### config.mk
export PLATFORM = ihp-sg13g2
export DESIGN_NAME = inst_prefetch_buffer_flat
export DESIGN_NICKNAME = d
export VERILOG_FILES = /design/src/rtl/riscv_pkg.sv /design/src/rtl/inst_prefetch_buffer_if.sv /design/src/rtl/sync_fifo.sv /design/src/rtl/inst_prefetch_buffer.sv /design/src/flat_wrapper.sv
export SDC_FILE = /design/constraint.sdc
export NUM_CORES = 1
export LEC_CHECK = 0
export ABC_AREA = 1
export BUFFER_PORTS_ARGS = -buffer_cell sg13g2_buf_2
export CAP_MARGIN = 30
export CELL_PAD_IN_SITES_DETAIL_PLACEMENT = 1
export CELL_PAD_IN_SITES_GLOBAL_PLACEMENT = 1
export CORE_MARGIN = 20
export CORE_UTILIZATION = 43
export DETAILED_ROUTE_END_ITERATION = 12
export GPL_ROUTABILITY_DRIVEN = 0
export PLACE_DENSITY_LB_ADDON = 0.08
export SLEW_MARGIN = 20
export SYNTH_ARGS = -nofsm -noshare
export SYNTH_HDL_FRONTEND = slang
export SYNTH_SLANG_ARGS = --single-unit
### constraint.sdc
create_clock -name clk -period 2.5 [get_ports clk]
set_input_delay 0.5 -clock clk [delete_from_list [all_inputs] [get_ports clk]]
set_output_delay 0.5 -clock clk [all_outputs]
set_load 0.05 [all_outputs]
### src/rtl/riscv_pkg.sv
// Shared RV32 definitions used by the fetch front end.
package riscv_pkg;

  localparam int unsigned XLEN = 32;
  localparam logic [XLEN-1:0] RESET_PC_DEFAULT = 32'h0000_0000;
  // addi x0, x0, 0; fetch substitutes this while the pipe is being flushed.
  localparam logic [XLEN-1:0] NOP = 32'h0000_0013;

  typedef struct packed {
    logic [XLEN-1:0] pc;
    logic [XLEN-1:0] inst;
  } fetch_entry_t;

endpackage

### src/rtl/inst_prefetch_buffer_if.sv
// Instruction-memory request/grant/response bus plus the fetch-side valid/ready port.
interface inst_prefetch_buffer_if;
  import riscv_pkg::*;

  logic            imem_req;
  logic [XLEN-1:0] imem_addr;
  logic            imem_gnt;
  logic            imem_rvalid;
  logic [XLEN-1:0] imem_rdata;
  logic            out_valid;
  logic [XLEN-1:0] out_inst;
  logic [XLEN-1:0] out_pc;
  logic            out_ready;

  modport master (
    output imem_req, imem_addr, out_valid, out_inst, out_pc,
    input  imem_gnt, imem_rvalid, imem_rdata, out_ready
  );

  modport slave (
    input  imem_req, imem_addr, out_valid, out_inst, out_pc,
    output imem_gnt, imem_rvalid, imem_rdata, out_ready
  );

endinterface

### src/rtl/sync_fifo.sv
// Synchronous FIFO with flush; any DEPTH >= 1, head readable combinationally from storage.
module sync_fifo #(
  parameter int unsigned WIDTH = 32,
  parameter int unsigned DEPTH = 4,
  localparam int unsigned AW = (DEPTH > 1) ? $clog2(DEPTH) : 1,
  localparam int unsigned CW = $clog2(DEPTH + 1)
) (
  input  logic             clk,
  input  logic             reset_n,
  input  logic             push,
  input  logic             pop,
  input  logic             flush,
  input  logic [WIDTH-1:0] wdata,
  output logic [WIDTH-1:0] rdata,
  output logic [CW-1:0]    count,
  output logic             full,
  output logic             empty
);

  logic [WIDTH-1:0] mem_q [DEPTH];
  logic [AW-1:0]    wr_ptr_q, rd_ptr_q;
  logic [CW-1:0]    count_q;
  logic             do_push, do_pop;

  function automatic logic [AW-1:0] next_ptr(input logic [AW-1:0] ptr);
    return (ptr == AW'(DEPTH - 1)) ? '0 : ptr + 1'b1;
  endfunction

  assign empty   = (count_q == '0);
  assign full    = (count_q == CW'(DEPTH));
  assign count   = count_q;
  assign rdata   = mem_q[rd_ptr_q];
  assign do_pop  = pop && !empty;
  // A full FIFO still accepts a push when the head leaves in the same cycle.
  assign do_push = push && (!full || do_pop);

  always_ff @(posedge clk or negedge reset_n) begin
    if (!reset_n) begin
      wr_ptr_q <= '0;
      rd_ptr_q <= '0;
      count_q  <= '0;
      for (int i = 0; i < int'(DEPTH); i++) begin
        mem_q[i] <= '0;
      end
    end else if (flush) begin
      wr_ptr_q <= '0;
      rd_ptr_q <= '0;
      count_q  <= '0;
    end else begin
      if (do_push) begin
        mem_q[wr_ptr_q] <= wdata;
        wr_ptr_q        <= next_ptr(wr_ptr_q);
      end
      if (do_pop) begin
        rd_ptr_q <= next_ptr(rd_ptr_q);
      end
      count_q <= count_q + CW'(do_push) - CW'(do_pop);
    end
  end

endmodule

### src/rtl/inst_prefetch_buffer.sv
// Sequential instruction prefetcher: issues word fetches, queues {pc, inst} for the fetch
// stage, and on a redirect flushes the queue and drops the responses still in flight.
module inst_prefetch_buffer
  import riscv_pkg::*;
#(
  parameter int unsigned     DEPTH           = 4,
  parameter int unsigned     MAX_OUTSTANDING = 2,
  parameter logic [XLEN-1:0] RESET_PC        = RESET_PC_DEFAULT
) (
  input  logic            clk,
  input  logic            reset_n,
  input  logic            redirect_valid,
  input  logic [XLEN-1:0] redirect_pc,
  inst_prefetch_buffer_if.master bus
);

  localparam int unsigned OW = $clog2(MAX_OUTSTANDING + 1);
  localparam int unsigned QW = $clog2(DEPTH + 1);
  localparam int unsigned TW = $clog2(MAX_OUTSTANDING + 1);

  logic [XLEN-1:0] fetch_pc_q, fetch_pc_d;
  logic [OW-1:0]   outstanding_q, outstanding_d;
  logic [OW-1:0]   discard_q, discard_d;

  logic            issue, grant, resp, q_push, q_pop;
  logic [31:0]     occupancy;
  fetch_entry_t    q_wdata, q_head;
  logic [QW-1:0]   q_count;
  logic            q_full, q_empty;
  logic [XLEN-1:0] tag_rdata;
  logic [TW-1:0]   tag_count;
  logic            tag_full, tag_empty;
  logic            unused_sig;

  // Slots already promised to the queue: held entries plus live (non-stale) requests.
  assign occupancy = 32'(q_count) + 32'(outstanding_q) - 32'(discard_q);
  assign issue     = reset_n && !redirect_valid && (occupancy < DEPTH)
                     && (32'(outstanding_q) < MAX_OUTSTANDING);
  assign grant     = issue && bus.imem_gnt;
  assign resp      = bus.imem_rvalid && (outstanding_q != '0);

  assign q_push  = resp && (discard_q == '0) && !redirect_valid;
  assign q_pop   = !q_empty && bus.out_ready;
  assign q_wdata = '{pc: tag_rdata, inst: bus.imem_rdata};

  assign bus.imem_req  = issue;
  assign bus.imem_addr = fetch_pc_q;
  assign bus.out_valid = !q_empty;
  assign bus.out_pc    = q_empty ? '0 : q_head.pc;
  assign bus.out_inst  = q_empty ? '0 : q_head.inst;

  sync_fifo #(
    .WIDTH ($bits(fetch_entry_t)),
    .DEPTH (DEPTH)
  ) u_entry_q (
    .clk     (clk),
    .reset_n (reset_n),
    .push    (q_push),
    .pop     (q_pop),
    .flush   (redirect_valid),
    .wdata   (q_wdata),
    .rdata   (q_head),
    .count   (q_count),
    .full    (q_full),
    .empty   (q_empty)
  );

  // Tags survive a redirect so every stale response still retires its own tag.
  sync_fifo #(
    .WIDTH (XLEN),
    .DEPTH (MAX_OUTSTANDING)
  ) u_resp_pc_q (
    .clk     (clk),
    .reset_n (reset_n),
    .push    (grant),
    .pop     (resp),
    .flush   (1'b0),
    .wdata   (fetch_pc_q),
    .rdata   (tag_rdata),
    .count   (tag_count),
    .full    (tag_full),
    .empty   (tag_empty)
  );

  assign unused_sig = ^{redirect_pc[1:0], tag_count, tag_full, tag_empty, q_full};

  always_comb begin
    outstanding_d = outstanding_q + OW'(grant) - OW'(resp);
    discard_d     = discard_q;
    fetch_pc_d    = fetch_pc_q;
    if (redirect_valid) begin
      discard_d  = outstanding_d;
      fetch_pc_d = {redirect_pc[XLEN-1:2], 2'b00};
    end else begin
      if (resp && (discard_q != '0)) begin
        discard_d = discard_q - 1'b1;
      end
      if (grant) begin
        fetch_pc_d = fetch_pc_q + 32'd4;
      end
    end
  end

  always_ff @(posedge clk or negedge reset_n) begin
    if (!reset_n) begin
      fetch_pc_q    <= RESET_PC;
      outstanding_q <= '0;
      discard_q     <= '0;
    end else begin
      fetch_pc_q    <= fetch_pc_d;
      outstanding_q <= outstanding_d;
      discard_q     <= discard_d;
    end
  end

`ifndef SYNTHESIS
  rvalid_without_request: assert property (@(posedge clk) disable iff (!reset_n)
    !(bus.imem_rvalid && (outstanding_q == '0)));
`endif

endmodule

### src/flat_wrapper.sv
// flat-port wrapper written by rule: the top's interface ports become plain ports
module inst_prefetch_buffer_flat import riscv_pkg::*;
#(
  parameter int unsigned     DEPTH           = 4,
  parameter int unsigned     MAX_OUTSTANDING = 2,
  parameter logic [XLEN-1:0] RESET_PC        = RESET_PC_DEFAULT
)
  (clk, reset_n, redirect_valid, redirect_pc, bus_imem_req, bus_imem_addr, bus_out_valid, bus_out_inst, bus_out_pc, bus_imem_gnt, bus_imem_rvalid, bus_imem_rdata, bus_out_ready);
  inst_prefetch_buffer_if bus_i ();
  input  logic clk;
  input  logic reset_n;
  input  logic redirect_valid;
  input  logic [XLEN-1:0] redirect_pc;
  output wire logic [$bits(bus_i.imem_req)-1:0] bus_imem_req;
  output wire logic [$bits(bus_i.imem_addr)-1:0] bus_imem_addr;
  output wire logic [$bits(bus_i.out_valid)-1:0] bus_out_valid;
  output wire logic [$bits(bus_i.out_inst)-1:0] bus_out_inst;
  output wire logic [$bits(bus_i.out_pc)-1:0] bus_out_pc;
  input wire logic [$bits(bus_i.imem_gnt)-1:0] bus_imem_gnt;
  input wire logic [$bits(bus_i.imem_rvalid)-1:0] bus_imem_rvalid;
  input wire logic [$bits(bus_i.imem_rdata)-1:0] bus_imem_rdata;
  input wire logic [$bits(bus_i.out_ready)-1:0] bus_out_ready;
  assign bus_imem_req = bus_i.imem_req;
  assign bus_imem_addr = bus_i.imem_addr;
  assign bus_out_valid = bus_i.out_valid;
  assign bus_out_inst = bus_i.out_inst;
  assign bus_out_pc = bus_i.out_pc;
  assign bus_i.imem_gnt = bus_imem_gnt;
  assign bus_i.imem_rvalid = bus_imem_rvalid;
  assign bus_i.imem_rdata = bus_imem_rdata;
  assign bus_i.out_ready = bus_out_ready;
  inst_prefetch_buffer #(.DEPTH(DEPTH), .MAX_OUTSTANDING(MAX_OUTSTANDING), .RESET_PC(RESET_PC)) u_core (.clk(clk), .reset_n(reset_n), .redirect_valid(redirect_valid), .redirect_pc(redirect_pc), .bus(bus_i));
endmodule
# Yosys cells after proc, flatten, opt, wreduce, memory -nomap -nowiden
# Index checks and enable logic that the tools add are counted.
# op_classes
bitwise	5
n_addsub	14
n_eq_ne	4
n_lt_le_gt_ge	8
mux	27
n_reduce_logical	32
# op_table
cell	count
$bwmux W256	1
$mux W32	8
$mux W64	3
$bmux W64 S2	1
$demux W64 S2	1
$bwmux W64	1
$add A32 B3 Y32 const B	1
$demux W32 S1	1
$lt A32 B3 Y1 const B	1
$sub A32 B2 Y32	1
$mux W2	8
$logic_and A1 B1 Y1	15
$reduce_bool A2 Y1	6
$eq A2 B2 Y1 const B	3
$ge A3 B3 Y1 const B	2
$not A2 Y3	2
$logic_not A1 Y1	5
$add A2 B1 Y2	2
$add A2 B1 Y2 const B	2
$add A3 B2 Y4	1
$ge A2 B2 Y1 const B	2
$logic_not A2 Y1	2
$not A1 Y2	2
$sub A2 B1 Y2	2
14 further kinds	17
# word_totals
inputBits	70
output_inout_bits	98
wordCells	105
reg_bits	367

# Depth between registers and ports, before layout
# Gate-level depths: netlist of run 1.
# depth
ltp_word	9
mapped_depth	17
depth_no_buf	16

# Modules after synthesis
# Synthesis of run 1 repeated with hierarchy kept, for this count alone.
# unflattened
hier_cells	1942
area_unflattened_um2	33100.4
# modules_own_cells
mod	n_inst	cells_per_inst	area_per_inst_um2	seq_area_each_um2
sync_fifo at u_core.u_entry_q	1	1313	23278.1	12884.1
sync_fifo at u_core.u_resp_pc_q	1	314	5601.1	3331.2
inst_prefetch_buffer	1	315	4221.2	1665.6

# Least setup slack after synthesis of run 1
# No wires, ideal clock.
# synth_timing
kind	reg2reg
startpoint	register u_core.fetch_pc_q[3], in the netlist u_core.bus.imem_addr[3]
endpoint	register u_core.fetch_pc_q[31], in the netlist u_core.bus.imem_addr[31]
stages_incl_launch_ff	17
path_buffers	0
path_slack_ns	-0.090
arrival_ns	2.470
setup_time_ns	0.119
synth_period_minus_slack_ns	2.590
required_time_ns	2.381
path_cell_list	dfrbpq_1 > nand2_2 > nor3_2 > nand4_1 > nor3_2 > nand4_1 > nor3_2 > nand4_1 > nor3_2 > nand3_1 > nor3_2 > nand3_1 > nor3_2 > nand2_2 > nand2_2 > nand3_1 > nand2_1
# synth_via
elab_chain_cells	3
# synth_rtl
item	line	source
start, declared	inst_prefetch_buffer.sv:21	logic [XLEN-1:0] fetch_pc_q, fetch_pc_d;
start signal, assigned	inst_prefetch_buffer.sv:110	fetch_pc_q <= fetch_pc_d;
$add A32 B3 Y32	inst_prefetch_buffer.sv:99	fetch_pc_d = fetch_pc_q + 32'd4;
$mux W32	inst_prefetch_buffer.sv:98	if (grant) begin
$mux W32	inst_prefetch_buffer.sv:91	if (redirect_valid) begin
# No other way between the ends. The select of a mux whose other input is x is not followed.
# A chain may end at the register's enable or synchronous reset.

# Final worst setup path of run 1
# Same ends and word-level chain as after synthesis.

==> results.cfg, run 1 <==
[timing]
fin_worst_skew_ns = 0.009990
whs_ns = 0.2833
setup_viol = 0
max_slew_margin = 0.7823
worst_pin_slew_ns = 0.5459
drv_fanout = 0
drv_slew = 0
max_freq_mhz = 424.8
min_period_ns = 2.354
finalCritPeriodShare = 0.9416
hold_viol = 0
fin_ws_ns = 0.1459

[clock_network]
tritoncts = done
clockBufferDepth = 3
numCtsBuffers = 54
htreeDepth = 3
clockRootBuffer = buf_8
clock_sinks = 353
clk_latency_ns = 0.33
cts_hold_buf = 0
clkTransAtPathRegs_ns = 0.03

[critical_path]
r2r_slack_ns = 0.15
r2r_end = u_core.bus.imem_addr[31]
endpoint_kind = register
crit_required_ns = 2.71
critical_path.endpoint = u_core.bus.imem_addr[31]
critPathKind = register to register
start_kind = register
cp_max_fo = 4
crit_arrival_ns = 2.57
r2r_cells = 17
crit-reg2reg-launch = u_core.bus.imem_addr[3]
worstSetupStartpoint = u_core.bus.imem_addr[3]

[logic_synthesis]
syn_avg_cell_area_um2 = 16.62
ys.flop_type = dfrbpq_1
ys_ff_latch = 353
synth.distinct_cells = 27
synth_warnings = 1
syn_inst = 1816
synth_area_um2 = 30180
seq_area_frac_synth = 0.5730

[power]
p_leak_uw = 2.119
p_seq_frac = 0.495
intPower_uw = 14070
p_per_area_nw_per_um2 = 554.5
p_comb_frac = 0.262
netSwitchingFraction = 0.2812
power_frac_clock = 0.243
vdd_drop_max_uv = 9683
switchingPower_uw = 5505

[placement]
dp_slack_ns = 0.07413
dp_hpwl_um = 47870
io_buffers = 161

[grt]
antenna_found_initial = 0
grt_pass1_vias = 14720
grt-ovfl-total = 0
grt_use_total = 0.08668
grt_pass1_wl_um = 97730
grt_start_max_net_pins = 9

[routing]
drt_pre_antenna_iters = 4
wl_per_cell_um = 28.38
dr_total_vias = 13380
vias_per_cell = 6.111
drtIter0Drc = 534
finalWirelength_um = 62160
drc = 0
antenna_left = 0

[die]
dieHeight_um = 304.9
placementRows = 69
start_util = 0.4375
coreArea_um2 = 68980
die_area_um2 = 92980
tap_cells = 0
die_w_um = 304.9
ioPinCount = 168

[final_layout]
final_common_cell = dfrbpq_1
layout_common_cells = 349 x dfrbpq_1, 315 x o21ai_1, 257 x buf_1
utilization = 0.5118
area_growth_pct = 16.99
diodes = 0
final_net_count = 2257
drive_gt1_frac = 0.1201

[run_status]
outcome = finished, final reports clean

[hold_path]
min_path_type = register to register

[job]
timing.max_cap.violations = 0
[state kept, by name (all words and copies together) (netlist names)]
name	flops
u_core.u_entry_q.wr_ptr_q	2
u_core.u_resp_pc_q.wr_ptr_q	1
u_core.u_resp_pc_q.count	2
u_core.u_resp_pc_q.rd_ptr_q	1
u_core.u_entry_q.rd_ptr_q	2
u_core.u_entry_q.mem_q	248
u_core.u_resp_pc_q.mem_q	60
u_core.bus.imem_addr	30
u_core.discard_q	2
u_core.u_entry_q.count	3
u_core.outstanding_q	2
[synthesized netlist by cell type, types with 5 or more instances]
library cell,n,share of area
dfrbpq_1,353,0.57
o21ai_1,315,0.095
nand2_1,246,0.059
a21oi_1,226,0.068
inv_1,177,0.032
buf_1,130,0.031
mux2_1,91,0.055
nor2_1,76,0.018
nand2b_1,70,0.021
nand3_1,52,0.016
a22oi_1,22,0.0079
xnor2_1,17,0.0082
nor3_1,8,0.0024
nor3_2,6,0.0032
nor2b_1,5,0.0015
[timing repair]
| action | CTS | global route |
|---|---|---|
| resized for setup | 0 | 1 |
| setup endpoints to repair | 0 | 5 |
| setup buffers | 0 | 15 |
[critical path: stages (launching register included)]
cell,delay (ns)
dfrbpq_2,0.19
nand2_2,0.07
nor3_2,0.13
nand4_1,0.19
nor3_2,0.15
nand4_1,0.16
nor3_2,0.16
nand4_1,0.16
nor3_2,0.16
nand3_1,0.14
nor3_2,0.14
nand3_1,0.12
buf_4,0.10
nor3_2,0.13
nand2_2,0.08
nand2_2,0.04
nand3_1,0.07
nand2_1,0.04
[final cells by class]
type	count	area, um^2
sequential	353	17300
clock buffer	58	2435
multi-input combinational	1150	10900
inverter	178	972.5
tie	4	29.03
timing repair buffer	446	3667
clock inverter	1	5.443
fill	4591	33670
[logic make-up (layout without fill, tap and decap cells)]
group / Yosys count / count (layout) / share of synthesized area
and+or+nand+nor: 475 / 475 / 0.1259
xor gates and xnor gates: 19 / 19 / 0.009138
other: 1 / 4 / 0.0002405
DFF: 353 / 353 / 0.5730
AOI/OAI and AO/OA: 565 / 565 / 0.1714
buffers and inverters: 312 / 683 / 0.06565
muxes: 91 / 91 / 0.05471
[through the flow]
stage	TNS, ns	instance area, um^2	std cells	power (uW)
finish	0	35310	2190	19580
global route	-0.04238	35310	2190	20460
CTS	0	35190	2175	19740
detailed placement	0	32750	2116	14950
global placement	0	32750	2116	14830
floorplan	0	30210	1819	13120
[worst min-delay path by stage]
stage | from | endpoint | cells past startpoint
after detailed placement | u_core.u_entry_q.mem_q[209] | u_core.u_entry_q.mem_q[209] | 2
after CTS | u_core.u_entry_q.mem_q[209] | u_core.u_entry_q.mem_q[209] | 2
after floorplan | u_core.u_entry_q.mem_q[128] | u_core.u_entry_q.mem_q[128] | 2
after global placement | u_core.u_entry_q.mem_q[195] | u_core.u_entry_q.mem_q[195] | 2
final | u_core.u_entry_q.mem_q[209] | u_core.u_entry_q.mem_q[209] | 2
after global routing | u_core.u_entry_q.mem_q[152] | u_core.u_entry_q.mem_q[152] | 2
[routing by layer]
metal   wire (um)  vias to the layer above  global-route usage
Metal1          -                     7054                   -
Metal3      29050                       90              0.1468
Metal5         14                        -                   0
Metal4        504                        2           0.0005490
Metal2      32600                     6237              0.2050
[power by group through the flow]
stage          registers (uW)  clock network (uW)  logic, uW
6_report                 9690                4760       5130
5_1_grt                  9780                5010       5660
4_1_cts                  9700                4820       5220
3_5_place_dp             9750                   0       5200
3_3_place_gp             9720                   0       5100
2_1_floorplan            9760                   0       3360
No activity file was read; power rests on OpenSTA's default activity.
==> inputs of run 2 (changes only) <==
CTS_CLUSTER_SIZE = 5   (was not set)
MAX_ROUTING_LAYER = Metal4   (was not set)
==> run 2 against run 1 <==
The flow now finishes with violations (fanout limit). Critical path type unchanged. Fmax up 0.19%. Highest routed layer is now Metal4. First-iteration DRC count down 12%. Sequential power about the same. Cell count up 1.5%.
==> results.cfg, run 2 (synthesis results as in run 1) <==
[placement]
place_area_um2 = 32750
dp_slack_ns = 0.07413
dp_hpwl_um = 47870
io_buffers = 161

[grt]
grt_start_max_net_pins = 17
grt_use_total = 0.1229
grt-ovfl-total = 0
grt_pass1_vias = 15040
antenna_found_initial = 0
grt_pass1_wl_um = 100200

[routing]
finalWirelength_um = 63500
drc = 0
vias_per_cell = 6.106
dr_total_vias = 13570
top_layer = Metal4
wl_per_cell_um = 28.56
wl_metal2_um = 33600
dr_wl_metal3_um = 29270
drtIter0Drc = 471
antenna_left = 0
drt_pre_antenna_iters = 4
dr_wl_metal4_um = 624

[die]
tap_cells = 0
dieHeight_um = 304.9
start_util = 0.4375
coreArea_um2 = 68980
placementRows = 69
die_w_um = 304.9
ioPinCount = 168
die_area_um2 = 92980

[critical_path]
crit-reg2reg-launch = u_core.bus.imem_addr[3]
r2r_slack_ns = 0.15
critical_path.endpoint = u_core.bus.imem_addr[31]
crit_arrival_ns = 2.63
critPathKind = register to register
cp_max_fo = 4
crit_required_ns = 2.78
start_kind = register
r2r_cells = 17
r2r_end = u_core.bus.imem_addr[31]
worstSetupStartpoint = u_core.bus.imem_addr[3]
endpoint_kind = register

[timing]
drv_slew = 0
min_period_ns = 2.350
finalCritPeriodShare = 0.9398
worst_pin_slew_ns = 0.3505
max_freq_mhz = 425.6
whs_ns = 0.2707
rsz0062_at_grt = yes
setup_viol = 0
fin_worst_skew_ns = 0.005542
setup_tns_ns = 0
drv_fanout = 1
max_slew_margin = 0.8602
hold_viol = 0
fin_ws_ns = 0.1504

[power]
p_leak_uw = 2.054
p_per_area_nw_per_um2 = 607.6
vdd_drop_max_uv = 7920
finalPower_uw = 22610

[clock_network]
clockRootBuffer = buf_8
clock_sinks = 353
clk_latency_ns = 0.41
numCtsBuffers = 88
clockBufferDepth = 3
clkTransAtPathRegs_ns = 0.02
htreeDepth = 4
tritoncts = done

[final_layout]
fillers = 4461
area_growth_pct = 23.31
finalInstanceArea_um2 = 37220
drive_gt1_frac = 0.1368
diodes = 0
final_common_cell = dfrbpq_1
final_net_count = 2282
largest-register = u_core.u_entry_q.mem_q
largest_register_ffs = 248
layout_common_cells = 349 x dfrbpq_1, 315 x o21ai_1, 250 x buf_1

[hold_path]
min_path_type = primary input to register

[run_status]
violations = fanout limit
outcome = complete, but fails checks

[job]
timing.max_cap.violations = 0
-- run 2: cell type report --
| cell class | instances | area (um^2) | share of cell area |
|---|---|---|---|
| Timing Repair Buffer | 437 | 3603 | 0.09682 |
| Sequential cell | 353 | 17300 | 0.4648 |
| Inverter | 178 | 970.7 | 0.02608 |
| Clock buffer | 100 | 4400 | 0.1182 |
| Multi-Input combinational cell | 1150 | 10910 | 0.2930 |
| Clock inverter | 1 | 7.258 | 0.0001950 |
| Tie cell | 4 | 29.03 | 0.0007800 |
-- run 2: per-layer routing --
layer,vias to the layer above,global-route usage
Metal1,7128,-
Metal5,-,-
Metal4,0,0.00004575
Metal2,6374,0.2127
Metal3,71,0.1490
-- run 2: critical path, cell delays in order (launching register included) --
cell	delay, ns
dfrbpq_2	0.20
nand2_2	0.08
nor3_2	0.13
nand4_1	0.18
nor3_2	0.14
nand4_1	0.16
nor3_2	0.16
nand4_1	0.17
nor3_2	0.15
nand3_1	0.15
nor3_2	0.14
nand3_1	0.11
buf_4	0.10
nor3_2	0.11
nand2_2	0.08
nand2_2	0.04
nand3_1	0.07
nand2_1	0.04
-- run 2: metrics by stage --
| step | util | instances |
|---|---|---|
| final | 0.5395 | 2223 |
| after global routing | 0.5395 | 2223 |
| after CTS | 0.5387 | 2217 |
| after detailed placement | 0.4748 | 2116 |
| after global placement | 0.4748 | 2116 |
| after floorplan | - | 1819 |
-- run 2: what timing repair did --
item	in CTS	in global routing
resized for setup	0	2
setup buffers	0	6
setup endpoints to repair	0	11
hold buffers	0	0
-- run 2: how the worst min path moves through the flow --
stage	startpoint	to	slack [ns]	cells after the start
detailed placement	u_core.u_entry_q.mem_q[209]	u_core.u_entry_q.mem_q[209]	0.28	2
CTS	redirect_pc[7]	u_core.bus.imem_addr[7]	0.23	3
floorplan	u_core.u_entry_q.mem_q[128]	u_core.u_entry_q.mem_q[128]	0.27	2
finish	redirect_pc[7]	u_core.bus.imem_addr[7]	0.27	3
global placement	u_core.u_entry_q.mem_q[195]	u_core.u_entry_q.mem_q[195]	0.28	2
global route	redirect_pc[7]	u_core.bus.imem_addr[7]	0.23	3
-- run 2: power breakdown --
group	internal, uW	total, uW	switching [uW]
registers	9260	9710	443
logic	1720	5140	3430
clock network	5600	7760	2160
total	16600	22600	6030
==> inputs of run 3 (changes only) <==
CORE_UTILIZATION = 44   (was 43)
SYNTH_HIERARCHICAL = 1   (was not set)
==> run 3 against run 2 <==
The flow still finishes with violations (fanout limit). Largest cell class unchanged. Cell count grew 5.7%. Synthesized cell count increased by 6.9%. Routed wire length increased by 4.5%. First-iteration DRC count is 14% higher. Count of clock-buffer cells in the layout decreased by 3. Design area rose by 3.8%. Register-to-register slack better by 0.09 ns. Power fell by 4.5%. Clock power about the same. Die area increased by 6.2%. Global-route usage shrank 0.18 points. Non-clock buffer count grew 9.
==> results.cfg, run 3 <==
[grt]
grt_pass1_wl_um = 104800
antenna_found_initial = 0
grt_pass1_vias = 15990
grt-ovfl-total = 0
grt_use_total = 0.1211
grt_start_max_net_pins = 17

[logic_synthesis]
synth_area_leaders = dfrbpq_1 54%, o21ai_1 9.7%, nand2_1 8.1%
seq_area_frac_synth = 0.5402
syn_inst = 1942
synth_warnings = 6
syn_avg_cell_area_um2 = 17.05
synth_top_area_share = 0.5402
synth.most_common_cell = nand2_1
synth_top_area_cell = dfrbpq_1
ys.flop_type = dfrbpq_1
synth_commonest_cells = 371 x nand2_1, 365 x dfrbpq_1, 354 x o21ai_1
synth.distinct_cells = 31
ys_ff_latch = 365
synth_area_um2 = 33100

[job]
timing.max_cap.violations = 0

[clock_network]
numCtsBuffers = 90
htreeDepth = 4
clkTransAtPathRegs_ns = 0.02
clock_sinks = 365
clk_latency_ns = 0.40
tritoncts = done
clockBufferDepth = 3
clockRootBuffer = buf_8

[timing]
finalCritPeriodShare = 0.9058
setup_viol = 0
rsz0062_at_grt = no
drv_slew = 0
worst_pin_slew_ns = 0.3551
hold_viol = 0
max_freq_mhz = 441.6
max_slew_margin = 0.8584
drv_fanout = 1
whs_ns = 0.2730
setup_tns_ns = 0
fin_worst_skew_ns = 0.007327
min_period_ns = 2.264

[final_layout]
final_common_cell = nand2_1
largest_register_ffs = 256
stdcell_count = 2349
utilization = 0.5254
layout_common_cells = 371 x nand2_1, 364 x dfrbpq_1, 354 x o21ai_1
final_net_count = 2414
area_growth_pct = 16.74
diodes = 0
drive_gt1_frac = 0.1831
largest-register = u_core/u_entry_q/mem_q

[routing]
wl_per_cell_um = 28.24
dr_total_vias = 14360
vias_per_cell = 6.112
drtIter0Drc = 539
drc = 0
drt_pre_antenna_iters = 4
finalWirelength_um = 66340
antenna_left = 0

[die]
die_w_um = 314.3
ioPinCount = 168
tap_cells = 0
die_area_um2 = 98780
dieHeight_um = 314.3
coreArea_um2 = 73560
placementRows = 71
start_util = 0.4500

[run_status]
violations = fanout limit
outcome = complete, but fails checks

[critical_path]
cp_max_fo = 8
critPathKind = register to primary output
r2r_cells = 13
endpoint_kind = primary output
crit_required_ns = 2.00
start_kind = register
crit_arrival_ns = 1.76

[placement]
io_buffers = 163
dp_cells = 2251
dp_hpwl_um = 50450

[power]
vdd_drop_max_uv = 10420
p_leak_uw = 2.241
p_per_area_nw_per_um2 = 558.8

[hold_path]
hold_depth = 3
min_path_type = primary input to register
-- run 3: cell count changes in the layout (fill, tap and decap cells not counted), moves of 44 or more --
| cell | delta |
|---|---|
| nand2b_1 | -66 |
| inv_1 | -44 |
| nand2_1 | +125 |
| nor2_1 | -57 |
| mux2_1 | -59 |
| nand2_2 | +131 |
| a22oi_1 | +67 |
| nor2b_1 | +68 |
| a21oi_1 | -88 |
-- run 3: kinds of logic after synthesis --
kind of cell | Yosys count | synth area share
AOI/OAI and AO/OA | 583 | 0.1648
xor gates and xnor gates | 21 | 0.009209
DFF | 365 | 0.5402
muxes | 32 | 0.01754
buffers and inverters | 280 | 0.09861
other | 1 | 0.0002193
and+or+nand+nor | 660 | 0.1694
-- run 3: worst paths after layout --
path	start	endpoint	slack, ns
min in group asynchronous	reset_n	u_core/u_entry_q/mem_q[0]	0.52
max in group asynchronous	reset_n	u_core/u_entry_q/mem_q[220]	0.87
hold reg to reg	u_core/u_resp_pc_q/mem_q[55]	u_core/u_resp_pc_q/mem_q[55]	0.28
setup / recovery	u_core/u_entry_q/rd_ptr_q[0]	bus_out_pc[11]	0.24
setup reg to reg	u_core/bus.imem_addr[2]	u_core/bus.imem_addr[31]	0.24
hold / removal	redirect_pc[5]	u_core/bus.imem_addr[5]	0.27
-- run 3: through the flow --
stage / instance area [um^2] / worst slack, ns / total power [uW]
6_report: 38640 / 0.2356 / 21600
5_1_grt: 38640 / 0.006603 / 22420
4_1_cts: 38610 / 0.005611 / 21720
3_5_place_dp: 34230 / 0.2090 / 13930
3_3_place_gp: 34230 / 0.2871 / 13810
2_1_floorplan: 33140 / 0.1993 / 12850
-- run 3: routing by layer --
| layer | global-route usage | vias up | wire length [um] |
|---|---|---|---|
| Metal1 | - | 7573 | - |
| Metal2 | 0.2114 | 6723 | 35490 |
| Metal5 | - | - | 0 |
| Metal4 | 0 | 0 | 339 |
| Metal3 | 0.1455 | 61 | 30510 |
-- run 3: repair_timing --
action | in CTS | in global routing
hold buffers | 0 | 0
setup buffers | 0 | 1
pin swaps | 0 | 1
hold endpoints to repair | 0 | 0
setup endpoints to repair | 11 | 45
gates resized for setup | 2 | 6
-- run 3: worst max-delay path, stage by stage (launching register included) --
cell and delay [ns]:
dfrbpq_2 0.24, buf_2 0.18, buf_1 0.20, buf_1 0.21, a21oi_1 0.11, a22oi_1 0.13, nor2b_1 0.13, buf_2 0.15
-- run 3: power by group --
part           internal (uW)  switching (uW)
combinational           1350            2090
clock                   5580            2170
sequential              9830             580
total                  16800            4830
-- run 3: cell type report --
cell class | count | area [um^2]
fillers | 4760 | 34910
flip-flops and latches | 365 | 17880
multi-input cells | 1296 | 11960
clock buffers | 97 | 4378
repair buffers | 446 | 3618
inverters | 139 | 767.5
tie cells | 6 | 43.55
